`src/rtl/n8_sm_to_c2_serial.sv`:
```
// Serial sign-magnitude to two's complement converter, 8 bits, one bit per cycle LSB first.
// Optional negative-zero flag port nz is built when N8_SM2C2_NEGZERO_FLAG_EN is defined.
module n8_sm_to_c2_serial (
  input  logic       clock,
  input  logic       reset,
  input  logic [7:0] x7_x0,
  input  logic       x_valid,
  output logic       x_ready,
  output logic [7:0] z7_z0,
  output logic       z_valid,
  input  logic       z_ready
`ifdef N8_SM2C2_NEGZERO_FLAG_EN
  ,
  output logic       nz
`endif
);

  typedef enum logic [1:0] {IDLE, SHIFT, DONE} state_t;

  state_t      state_q, state_d;
  logic [7:0]  work_q, work_d;
  logic [6:0]  res_q, res_d;
  logic [2:0]  cnt_q, cnt_d;
  logic        seen_q, seen_d;
  logic [7:0]  z_q, z_d;
  logic        nz_q, nz_d;
  logic        bit_b, rbit;

  assign bit_b = work_q[0];
  assign rbit  = bit_b ^ seen_q;

  always_comb begin
    state_d = state_q;
    work_d  = work_q;
    res_d   = res_q;
    cnt_d   = cnt_q;
    seen_d  = seen_q;
    z_d     = z_q;
    nz_d    = nz_q;
    x_ready = (state_q == IDLE);
    z_valid = (state_q == DONE);
    case (state_q)
      IDLE: begin
        if (x_valid) begin
          work_d = {1'b0, x7_x0[6:0]};
          cnt_d  = 3'd0;
          seen_d = 1'b0;
          // The sign is consumed right here: it only selects the path.
          if (x7_x0[7]) begin
            state_d = SHIFT;
          end else begin
            state_d = DONE;
            z_d     = {1'b0, x7_x0[6:0]};
            nz_d    = 1'b0;
          end
        end
      end
      SHIFT: begin
        work_d = {1'b0, work_q[7:1]};
        res_d  = {rbit, res_q[6:1]};
        seen_d = seen_q | bit_b;
        cnt_d  = cnt_q + 3'd1;
        if (cnt_q == 3'd7) begin
          state_d = DONE;
          z_d     = {rbit, res_q};
          // No one bit ever seen means the magnitude was zero.
          nz_d    = ~(seen_q | bit_b);
        end
      end
      DONE: begin
        if (z_ready) state_d = IDLE;
      end
      default: state_d = IDLE;
    endcase
  end

  always_ff @(posedge clock or posedge reset) begin
    if (reset) begin
      state_q <= IDLE;
      work_q  <= 8'h00;
      res_q   <= 7'h00;
      cnt_q   <= 3'd0;
      seen_q  <= 1'b0;
      z_q     <= 8'h00;
      nz_q    <= 1'b0;
    end else begin
      state_q <= state_d;
      work_q  <= work_d;
      res_q   <= res_d;
      cnt_q   <= cnt_d;
      seen_q  <= seen_d;
      z_q     <= z_d;
      nz_q    <= nz_d;
    end
  end

  assign z7_z0 = z_q;

`ifdef N8_SM2C2_NEGZERO_FLAG_EN
  assign nz = nz_q;
`else
  logic nz_unused;
  assign nz_unused = nz_q;
`endif

endmodule

```
`config.mk`:
```
export PLATFORM = asap7
export DESIGN_NAME = n8_sm_to_c2_serial
export DESIGN_NICKNAME = d
export VERILOG_FILES = /design/src/rtl/n8_sm_to_c2_serial.sv
export SDC_FILE = /design/constraint.sdc
export NUM_CORES = 1
export LEC_CHECK = 0
export BUFFER_PORTS_ARGS = -buffer_cell BUFx2_ASAP7_75t_R
export CORE_UTILIZATION = 25
export CORNER = WC
export DETAILED_ROUTE_END_ITERATION = 12
export MAX_ROUTING_LAYER = M5
export SLEW_MARGIN = 25
export SYNTH_ARGS = -nofsm -noshare
export SYNTH_HDL_FRONTEND = slang
export SYNTH_SLANG_ARGS = --single-unit
```
`constraint.sdc`:
```
# times in ps, capacitances in fF
create_clock -name clock -period 880 [get_ports clock]
set_input_delay 176 -clock clock [delete_from_list [all_inputs] [get_ports clock]]
set_output_delay 176 -clock clock [all_outputs]
set_load 1 [all_outputs]
```
After elaboration in Yosys (flattened, before gate mapping)
Cells that the tools add are included.
- add/sub/neg operators: 1
- multiply operators: 0
- div/mod/pow operators: 0
- $lt $le $gt $ge: 0
- equal/unequal tests: 7
- shifts and indexed selects: 0
- muxes and demuxes: 15
- bitwise operators: 2
- reductions and logical operators: 5
- operator list (kind ; number):
    two-way mux 8 bit ; 4
    one-hot mux 8 bit (2 select lines) ; 2
    two-way mux 2 bit ; 4
    inequality test 2 bit (second input constant) ; 3
    one-hot mux 2 bit (3 select lines) ; 1
    one-hot mux 3 bit (2 select lines) ; 1
    AND reduction 4 bit ; 1
    adder 3 x 1 -> 3 bit (second input constant) ; 1
    equality test 3 bit (second input constant) ; 1
    two-way mux 3 bit ; 1
    AND reduction 3 bit ; 1
    equality test 2 x 1 -> 1 bit (second input constant) ; 1
    equality test 2 bit (second input constant) ; 1
    logical NOT 2 bit ; 1
    inequality test 2 x 1 -> 1 bit (second input constant) ; 1
    one-hot mux 1 bit (2 select lines) ; 1
    AND reduction 2 bit ; 1
    nonzero test 2 bit ; 1
    two-way mux 1 bit ; 1
    OR 1 bit ; 1
    XOR 1 bit ; 1
- register bits: 29
- bits in latches: 0
- bits in writable memories: 0
- memory bits (read-only): 0
- bits of input ports: 12
- output and inout bits: 10
- memories kept: 0

Longest topological paths before layout
Gate-level depths: netlist (run 1).
- depth after elaboration: 3
- depth in mapped cells: 6
- mapped depth without buffers: 4

Worst setup path after synthesis (run 1)
Ideal clock, no wire load.
- path kind: register to output
- start point: register state_q[1]
- end point: output port z_valid
- data arrival time: 211.5 ps
- required time: 704.0 ps
- setup slack: 492.5 ps
- stages on the path, launching flop included: 4
- cell sequence: DFFASRHQNx1 -> INVx1 -> BUFx2 -> AND2x2
- cells in the longest elaborated chain, start to end: 1
- RTL lines (element ; RTL line ; RTL):
    from (decl) ; 20 ; state_t state_q, state_d;
    from (signal assigned) ; 87 ; state_q <= state_d;
    equality test 2 bit ; 41 ; z_valid = (state_q == DONE);
    to (decl) ; 10 ; output logic z_valid,
Every way passes these cells.

Worst setup path after layout (run 1)
Same ends and word-level chain as after synthesis.

==> impl_metrics.json, run 1 <==
{
  "track_usage_pct": 5.45,
  "syn_area_um2": 21.4,
  "die_area_um2": 127,
  "coreArea_um2": 84.8,
  "via_per_inst": 5.62,
  "rsz0062_at_grt": "no",
  "cts_tree": "built",
  "avgSynthCellArea_um2": 0.140,
  "vias": 1483,
  "synth.yosys.seq_area_share_pct": 49.5,
  "clkSlewWorstSetupHoldPaths_ps": 69,
  "port_buffers": 21,
  "critPathArrivalTime_ps": 480,
  "cts-root-buf": "BUFx2",
  "slew_headroom_pct": 33.9,
  "drtAntennaViolNets": 0,
  "ys_top_cells_by_count": "29 x OA21x2, 28 x DFFASRHQNx1, 26 x INVx1, 13 x AND3x1, 9 x OR3x1",
  "yosysUniqueCellTypes": 21,
  "async_flop_share_pct": 100,
  "power.density_mw_per_mm2": 6100,
  "drive_gt1_share_pct": 33.2,
  "gp_congestion": 0.540,
  "critPathMaxFanout": 20,
  "fmax_mhz": 1520,
  "clkPwrFrac_pct": 9.1,
  "cts_sinks": 28,
  "cp.required_ps": 704,
  "status": "finished clean",
  "syn_inst": 153,
  "wl_um": 405,
  "yosys-top-cells-area": "DFFASRHQNx1 49%, OA21x2 14%, AND3x1 5.3%",
  "initial_utilization_pct": 25.3,
  "drt_iter0_markers": 9,
  "wl_per_cell_um": 1.53,
  "io_pins": 22,
  "pwr-share-comb_pct": 51.5,
  "hpwl_um": 307,
  "grt_pass1_vias": 1344,
  "ys_warn_count": 1,
  "row_count": 34,
  "yosysMostFrequentCell": "OA21x2",
  "ctsHoldBuffers": 0,
  "fp.dieW_um": 11.3,
  "nNetsFinal": 209,
  "yosysTopAreaCell": "DFFASRHQNx1",
  "drc_errors": 0,
  "final.period_utilization_pct": 74.5,
  "clockBufferDepth": 2,
  "ctsResizeCount": 0,
  "antennaDiodeCount": 0,
  "finalHoldViolCount": 0,
  "overflow": 0,
  "period_minus_slack_ps": 656,
  "synth_seq_cells": 28,
  "tns_ps": 0,
  "vdd_drop_max_mv": 1.33,
  "timing.hold.ws_ps": 80.8,
  "hp-class": "reg -> reg",
  "max-cap-violations": 0,
  "cts_setup_buffers": 0,
  "netlist.area_leader.share_pct": 49.5,
  "cts_buffers": 3,
  "p_switching_uw": 57.9,
  "setup_viol": 0,
  "endpoint_kind": "primary output",
  "fp.dieH_um": 11.3,
  "start_kind": "flip-flop",
  "area_delta_synth_final_pct": 19.4,
  "slew_viol_final": 0,
  "p_seq_share_pct": 39.4,
  "cts_htree_levels": 1,
  "first_pass_iters": 2,
  "swShare_pct": 37.1,
  "nFillCells": 429,
  "leakage_nw": 212,
  "worst_pin_slew_ps": 212,
  "clk_latency_ps": 76,
  "ys.flop_type": "DFFASRHQNx1",
  "fin_skew_ps": 8.07,
  "intPower_uw": 98.0,
  "crit_type": "reg -> out",
  "grt_start_max_net_pins": 29,
  "grt_pass1_wl_um": 664
}
-- final cells by class --
type / instances / area [um^2] / share of cell area, %
Clock buffer: 4 / 0.394 / 1.54
Inverter: 27 / 1.20 / 4.67
Multi-Input combinational cell: 87 / 8.59 / 33.5
Sequential cell: 28 / 10.6 / 41.5
Tap cell: 68 / 1.98 / 7.74
Tie cell: 28 / 1.22 / 4.78
Timing Repair Buffer: 22 / 1.60 / 6.26
-- critical path, stage by stage, from the launching register on --
cell and delay, ps:
DFFASRHQNx1 189, INVx1 115, AND2x2 66, BUFx2 32
-- per-layer routing --
metal  vias to the layer above  wire, um  part of all wire, %  GRT usage, %
M7                           -         0                    0             -
M6                           0         0                    0             -
M5                           0        18                  4.4          1.78
M4                          17        29                  7.2          1.03
M3                          77       188                   46          7.69
M2                         825       169                   42          10.1
M1                         564         -                    -             -
-- cells by family after synthesis --
family                    Yosys count  synth area share [%]
AOI/OAI and AO/OA                  45                  21.8
xor gates and xnor gates            1                 0.748
buffers and inverters              37                  10.3
DFF                                28                  49.5
other                               1                 0.204
and+or+nand+nor                    41                  17.5
-- cell usage in the layout (no fill, tap or decap), types with 2 or more instances in the layout --
cell type,Yosys,layout
OAI21x1,4,4
OA211x2,2,2
BUFx2,5,25
OR4x1,8,8
AOI21x1,3,3
AND3x1,13,13
OA21x2,29,29
AND2x2,4,4
OR3x1,9,9
AO21x1,6,6
NAND2x1,5,5
TIEHIx1,1,28
INVx1,26,26
DFFASRHQNx1,28,28
-- state kept, by name (all words and copies together), names as in the netlist --
name	flops
z7_z0	8
res_q	7
work_q	7
cnt_q	3
state_q	2
seen_q	1
-- power groups by stage --
stage               clock (mW)  sequential [mW]  combinational, mW
global placement             0           0.0624             0.0804
floorplan                    0           0.0571             0.0785
finish                  0.0142           0.0615             0.0805
detailed placement           0           0.0627             0.0804
CTS                     0.0146           0.0616             0.0809
global route            0.0156           0.0627             0.0853
-- metrics by stage --
stage / setup WS, ps / utilization, % / power, mW / std cells / area [um^2]
after floorplan: 492 / - / 0.136 / 180 / 22.6
after global placement: 330 / 29.7 / 0.143 / 260 / 25.2
after detailed placement: 323 / 29.7 / 0.143 / 260 / 25.2
after CTS: 222 / 30.2 / 0.157 / 264 / 25.6
after global routing: 188 / 30.2 / 0.163 / 264 / 25.6
final: 224 / 30.2 / 0.156 / 264 / 25.6
-- path summary, 6_finish.rpt --
path,from,to,slack (ps),depth (start not counted)
worst max-delay path,state_q[1]$_DFFE_PP0P_,z_valid,224,3
worst min-delay path,z7_z0[7]$_DFFE_PP0P_,z7_z0[7]$_DFFE_PP0P_,81,1
worst max register to register,state_q[0]$_DFFE_PP0P_,z7_z0[7]$_DFFE_PP0P_,350,4
worst min register to register,z7_z0[7]$_DFFE_PP0P_,z7_z0[7]$_DFFE_PP0P_,81,1
max in group asynchronous,reset,work_q[4]$_DFFE_PP0P_,676,3
min in group asynchronous,reset,res_q[6]$_DFFE_PP0P_,156,3
Power figures use the tool's default switching activity.
==> run 2, diff against run 1 <==
==> constraint.sdc (replaced) <==
# times in ps, capacitances in fF
create_clock -name clock -period 540 [get_ports clock]
set_input_delay 108 -clock clock [delete_from_list [all_inputs] [get_ports clock]]
set_output_delay 108 -clock clock [all_outputs]
set_load 1 [all_outputs]
==> run 2 against run 1 <==
Net effect:
- utilization rose by 0.15 points
- sequential cell count is the same
- cell count is 0.76% higher
- design area up 0.51%
- non-clock buffer count is 3 higher
- hold slack lost 23 ps
- worst setup slack lost 150 ps
- critical path depth is the same
- largest power group unchanged
==> impl_metrics.json, run 2 (synthesized netlist as in run 1, its figures left out) <==
{
  "status": "finished clean",
  "slowest_delay_ps": 143,
  "crit_chain": "BUFx2 -> AND2x2 -> BUFx2",
  "m2_usage_pct": 10.3,
  "crit_type": "reg -> out",
  "hpwl_um": 332,
  "cp.required_ps": 432,
  "cts_setup_buffers": 0,
  "area_delta_synth_final_pct": 20.0,
  "critPathSlowestCell": "DFFASRHQNx1",
  "final.period_utilization_pct": 86.3,
  "track_usage_pct": 5.62,
  "critPathArrivalTime_ps": 358,
  "start_kind": "flip-flop",
  "grtUsagem3_pct": 8.11,
  "cts-root-buf": "BUFx2",
  "first_pass_iters": 4,
  "drc_errors": 0,
  "tns_ps": 0,
  "clkSlewWorstSetupHoldPaths_ps": 66,
  "overflow": 0,
  "wl_um": 414,
  "die_area_um2": 127,
  "fin_skew_ps": 7.70,
  "power.density_mw_per_mm2": 9800,
  "use_m4_pct": 1.16,
  "crit_buf_inv": 2,
  "final_common_cell": "OA21x2",
  "fmax_mhz": 2150,
  "nNetsFinal": 212,
  "fp.dieH_um": 11.3,
  "cts_tree": "built",
  "drt_iter0_markers": 61,
  "cts_buffers": 3,
  "via_per_inst": 5.47,
  "endpoint_kind": "primary output",
  "grt_pass1_wl_um": 674,
  "ctsHoldBuffers": 0,
  "layout_common_cells": "29 x OA21x2, 28 x DFFASRHQNx1, 28 x TIEHIx1",
  "cts_sinks": 28,
  "grt_pass1_vias": 1397,
  "setup_viol": 0,
  "cp_top_family": "flip-flops",
  "period_minus_slack_ps": 466,
  "fp.dieW_um": 11.3,
  "top_usage_layer": "M2",
  "slew_viol_final": 0,
  "slew_headroom_pct": 37.5,
  "finalHoldViolCount": 0,
  "dpl_worst_slack_ps": 95.3,
  "wl_per_cell_um": 1.56,
  "power.total_uw": 252,
  "port_buffers": 21,
  "max-cap-violations": 0,
  "io_pins": 22,
  "coreArea_um2": 84.8,
  "worst_pin_slew_ps": 200,
  "largest_register_ffs": 8,
  "initial_utilization_pct": 25.3,
  "row_count": 34,
  "clk_latency_ps": 75,
  "postLayoutCoreUtil_pct": 30.4,
  "drive_gt1_share_pct": 33.8,
  "rsz0062_at_grt": "no",
  "crit_top_cell": "BUFx2",
  "finalWorstSetupSlack_ps": 74.2,
  "clockBufferDepth": 2,
  "gp_congestion": 0.620,
  "vdd_drop_max_mv": 2.28,
  "vias": 1455,
  "grt_start_max_net_pins": 19,
  "antennaDiodeCount": 0,
  "nFillCells": 416,
  "ctsResizeCount": 0,
  "drtAntennaViolNets": 0,
  "cts_htree_levels": 1,
  "leakage_nw": 214,
  "critPathMaxFanout": 9,
  "hp-class": "in -> reg"
}
==> run 2: cell count changes in the layout (fill, tap and decap cells not counted) <==
cell,before,now
BUFx2,25,26
BUFx3,0,1
BUFx6f,0,1
BUFx8,1,0
==> run 2: metrics by stage <==
step / area (um^2) / hold slack (ps) / cells
6_report: 25.7 / 57.8 / 266
5_1_grt: 25.7 / 50.8 / 266
4_1_cts: 25.7 / 56.2 / 266
3_5_place_dp: 25.5 / 84.8 / 263
3_3_place_gp: 25.5 / 85.2 / 263
2_1_floorplan: 22.6 / 79.1 / 180
==> run 2: path summary, 6_finish.rpt <==
check | startpoint | end | slack [ps] | cells past startpoint
worst min-delay path | z_ready | state_q[1]$_DFFE_PP0P_ | 58 | 3
worst max-delay path | state_q[0]$_DFFE_PP0P_ | z_valid | 74 | 3
worst max register to register | state_q[0]$_DFFE_PP0P_ | z7_z0[7]$_DFFE_PP0P_ | 83 | 4
worst min register to register | z7_z0[7]$_DFFE_PP0P_ | z7_z0[7]$_DFFE_PP0P_ | 82 | 1
min in group asynchronous | reset | z7_z0[7]$_DFFE_PP0P_ | 70 | 2
max in group asynchronous | reset | state_q[0]$_DFFE_PP0P_ | 337 | 3
==> run 2: final cells by class <==
class / instances / area (um^2) / area share (%)
inverters: 27 / 1.20 / 4.65
tie cells: 28 / 1.22 / 4.76
clock buffers: 3 / 0.219 / 0.850
multi-input cells: 87 / 8.59 / 33.4
well taps: 68 / 1.98 / 7.71
repair buffers: 25 / 1.91 / 7.42
flip-flops and latches: 28 / 10.6 / 41.2
==> run 2: layer usage <==
layer	routed length (um)	up-vias	part of all wire, %
M4	32	17	7.7
M6	0	0	0
M7	0	-	0
M1	-	569	-
M3	196	85	47
M2	171	784	41
M5	13	0	3.1
==> run 2: worst register-to-register path, stage by stage, from the launching register on <==
cell and delay, ps:
DFFASRHQNx1 138, INVx2 67, OAI21x1 114, NOR2x2 81
OAI21x1 29
==> run 2: where the power goes <==
group / switching (mW) / internal, mW / total, mW
logic: 0.0680 / 0.0706 / 0.139
clock network: 0.0130 / 0.00453 / 0.0175
registers: 0.0139 / 0.0821 / 0.0961
total: 0.0949 / 0.157 / 0.252
==> run 3, diff against run 2 <==
==> constraint.sdc (replaced) <==
# times in ps, capacitances in fF
create_clock -name clock -period 440 [get_ports clock]
set_input_delay 88 -clock clock [delete_from_list [all_inputs] [get_ports clock]]
set_output_delay 88 -clock clock [all_outputs]
set_load 1 [all_outputs]
==> run 3 against run 2 <==
Net effect:
- sequential share of layout area shrank 0.55 points
- hold slack got worse by 19 ps
- critical path depth did not move
==> impl_metrics.json, run 3 (synthesized netlist as in run 1, its figures left out) <==
{
  "status": "finished clean",
  "hold_depth": 3,
  "p_switching_uw": 118,
  "cts_buffers": 3,
  "pwr-share-comb_pct": 56.5,
  "crit_type": "reg -> out",
  "slew_viol_final": 0,
  "p_seq_share_pct": 36.5,
  "rsz0062_at_grt": "no",
  "hp-class": "in -> reg",
  "gp_congestion": 0.583,
  "cts_tree": "built",
  "overflow": 0,
  "period_minus_slack_ps": 417,
  "cts_sinks": 28,
  "drc_errors": 0,
  "grt_start_max_net_pins": 29,
  "drive_gt1_share_pct": 35.8,
  "fp.dieW_um": 11.3,
  "grt_pass1_vias": 1325,
  "initial_utilization_pct": 25.3,
  "drtAntennaViolNets": 0,
  "track_usage_pct": 5.46,
  "nNetsFinal": 218,
  "clk_latency_ps": 76,
  "area_delta_synth_final_pct": 21.6,
  "row_count": 34,
  "fin_skew_ps": 9.65,
  "clockBufferDepth": 2,
  "final_common_cell": "BUFx2",
  "start_kind": "flip-flop",
  "leakage_nw": 218,
  "critPathSlowestCell": "DFFASRHQNx1",
  "io_pins": 22,
  "grt_pass1_wl_um": 660,
  "swShare_pct": 37.5,
  "final.period_utilization_pct": 94.7,
  "vdd_drop_max_mv": 2.90,
  "crit_start": "state_q[0]$_DFFE_PP0P_",
  "r2r-start": "state_q[0]$_DFFE_PP0P_",
  "finalHoldViolCount": 0,
  "critPathMaxFanout": 9,
  "die_area_um2": 127,
  "port_buffers": 21,
  "wl_um": 409,
  "max-cap-violations": 0,
  "setup_viol": 0,
  "clkSlewWorstSetupHoldPaths_ps": 65,
  "worst_pin_slew_ps": 187,
  "first_pass_iters": 3,
  "tns_ps": 0,
  "layout_common_cells": "34 x BUFx2, 29 x OA21x2, 28 x DFFASRHQNx1, 28 x TIEHIx1, 26 x INVx1",
  "nFillCells": 430,
  "cts_htree_levels": 1,
  "fp.dieH_um": 11.3,
  "min_to": "state_q[1]$_DFFE_PP0P_",
  "endpoint_kind": "primary output",
  "largest_register_ffs": 8,
  "coreArea_um2": 84.8,
  "hpwl_um": 324,
  "power.total_uw": 314,
  "cp.required_ps": 352,
  "antennaDiodeCount": 0,
  "crit_chain": "BUFx2 -> AND2x2 -> BUFx2",
  "vias": 1454,
  "clkPwrFrac_pct": 7.0,
  "final_area_um2": 26.1,
  "critPathArrivalTime_ps": 329,
  "r2r_slack_ps": 53,
  "drt_iter0_markers": 57,
  "wl_per_cell_um": 1.50,
  "holdCritStartpoint": "z_ready",
  "power.density_mw_per_mm2": 12000,
  "slowest_delay_ps": 124,
  "fmax_mhz": 2400,
  "cts-root-buf": "BUFx2",
  "dpl_cell_area_um2": 25.8,
  "r2r_end": "z7_z0[3]$_DFFE_PP0P_",
  "via_per_inst": 5.35,
  "crit_top_cell": "BUFx2",
  "intPower_uw": 196,
  "slew_headroom_pct": 41.4,
  "reg2reg_depth": 4
}
==> run 3: cell types whose count changed in the layout (fill, tap and decap cells not counted) <==
cell,delta
BUFx3,-1
BUFx2,+8
BUFx6f,-1
==> run 3: per-layer routing <==
| metal | up-vias | part of all wire [%] | track usage, % | wire [um] |
|---|---|---|---|---|
| M2 | 791 | 43 | 10.4 | 174 |
| M3 | 68 | 47 | 7.66 | 191 |
| M6 | 0 | 0 | - | 0 |
| M1 | 581 | - | - | - |
| M5 | 0 | 2.7 | 1.11 | 11 |
| M4 | 14 | 7.6 | 1.42 | 31 |
| M7 | - | 0 | - | 0 |
==> run 3: final cells by class <==
| class | instances | area [um^2] | area share [%] |
|---|---|---|---|
| Multi-Input combinational cell | 87 | 8.59 | 32.9 |
| Timing Repair Buffer | 31 | 2.26 | 8.66 |
| Inverter | 27 | 1.20 | 4.58 |
| Tap cell | 68 | 1.98 | 7.60 |
| Sequential cell | 28 | 10.6 | 40.7 |
| Clock buffer | 3 | 0.219 | 0.838 |
| Tie cell | 28 | 1.22 | 4.70 |
==> run 3: critical path, delay by kind of cell (launching register included) <==
family                 cells  cell delay (ps)
DFF                        1              124
buffers and inverters      2               90
and+or+nand+nor            1               41
==> run 3: repair_timing <==
item | in CTS | in global routing
gates resized for setup | 0 | 0
setup buffers | 0 | 1
hold buffers | 0 | 0
setup endpoints to repair | 0 | 2
==> run 3: worst max-delay path by stage <==
stage,end,slack (ps)
5_1_grt,z_valid,10
6_report,z_valid,23
3_5_place_dp,z7_z0[2]$_DFFE_PP0P_,59
3_3_place_gp,z7_z0[0]$_DFFE_PP0P_,65
2_1_floorplan,z7_z0[0]$_DFFE_PP0P_,57
4_1_cts,x_ready,0.3
==> run 3: metrics by stage <==
step / hold WS [ps] / cells / worst slack (ps) / util [%]
global route: 35.3 / 272 / 9.53 / 30.8
global placement: 82.9 / 268 / 65.2 / 30.4
detailed placement: 82.7 / 268 / 58.8 / 30.4
floorplan: 79.1 / 180 / 57.4 / -
finish: 38.3 / 272 / 23.3 / 30.8
CTS: 36.0 / 271 / 0.322 / 30.7
==> run 3: power groups by stage <==
stage | clock (mW) | sequential [mW] | combinational [mW]
2_1_floorplan | 0 | 0.114 | 0.157
3_3_place_gp | 0 | 0.118 | 0.175
3_5_place_dp | 0 | 0.118 | 0.175
4_1_cts | 0.0223 | 0.116 | 0.176
5_1_grt | 0.0235 | 0.116 | 0.188
6_report | 0.0219 | 0.115 | 0.177
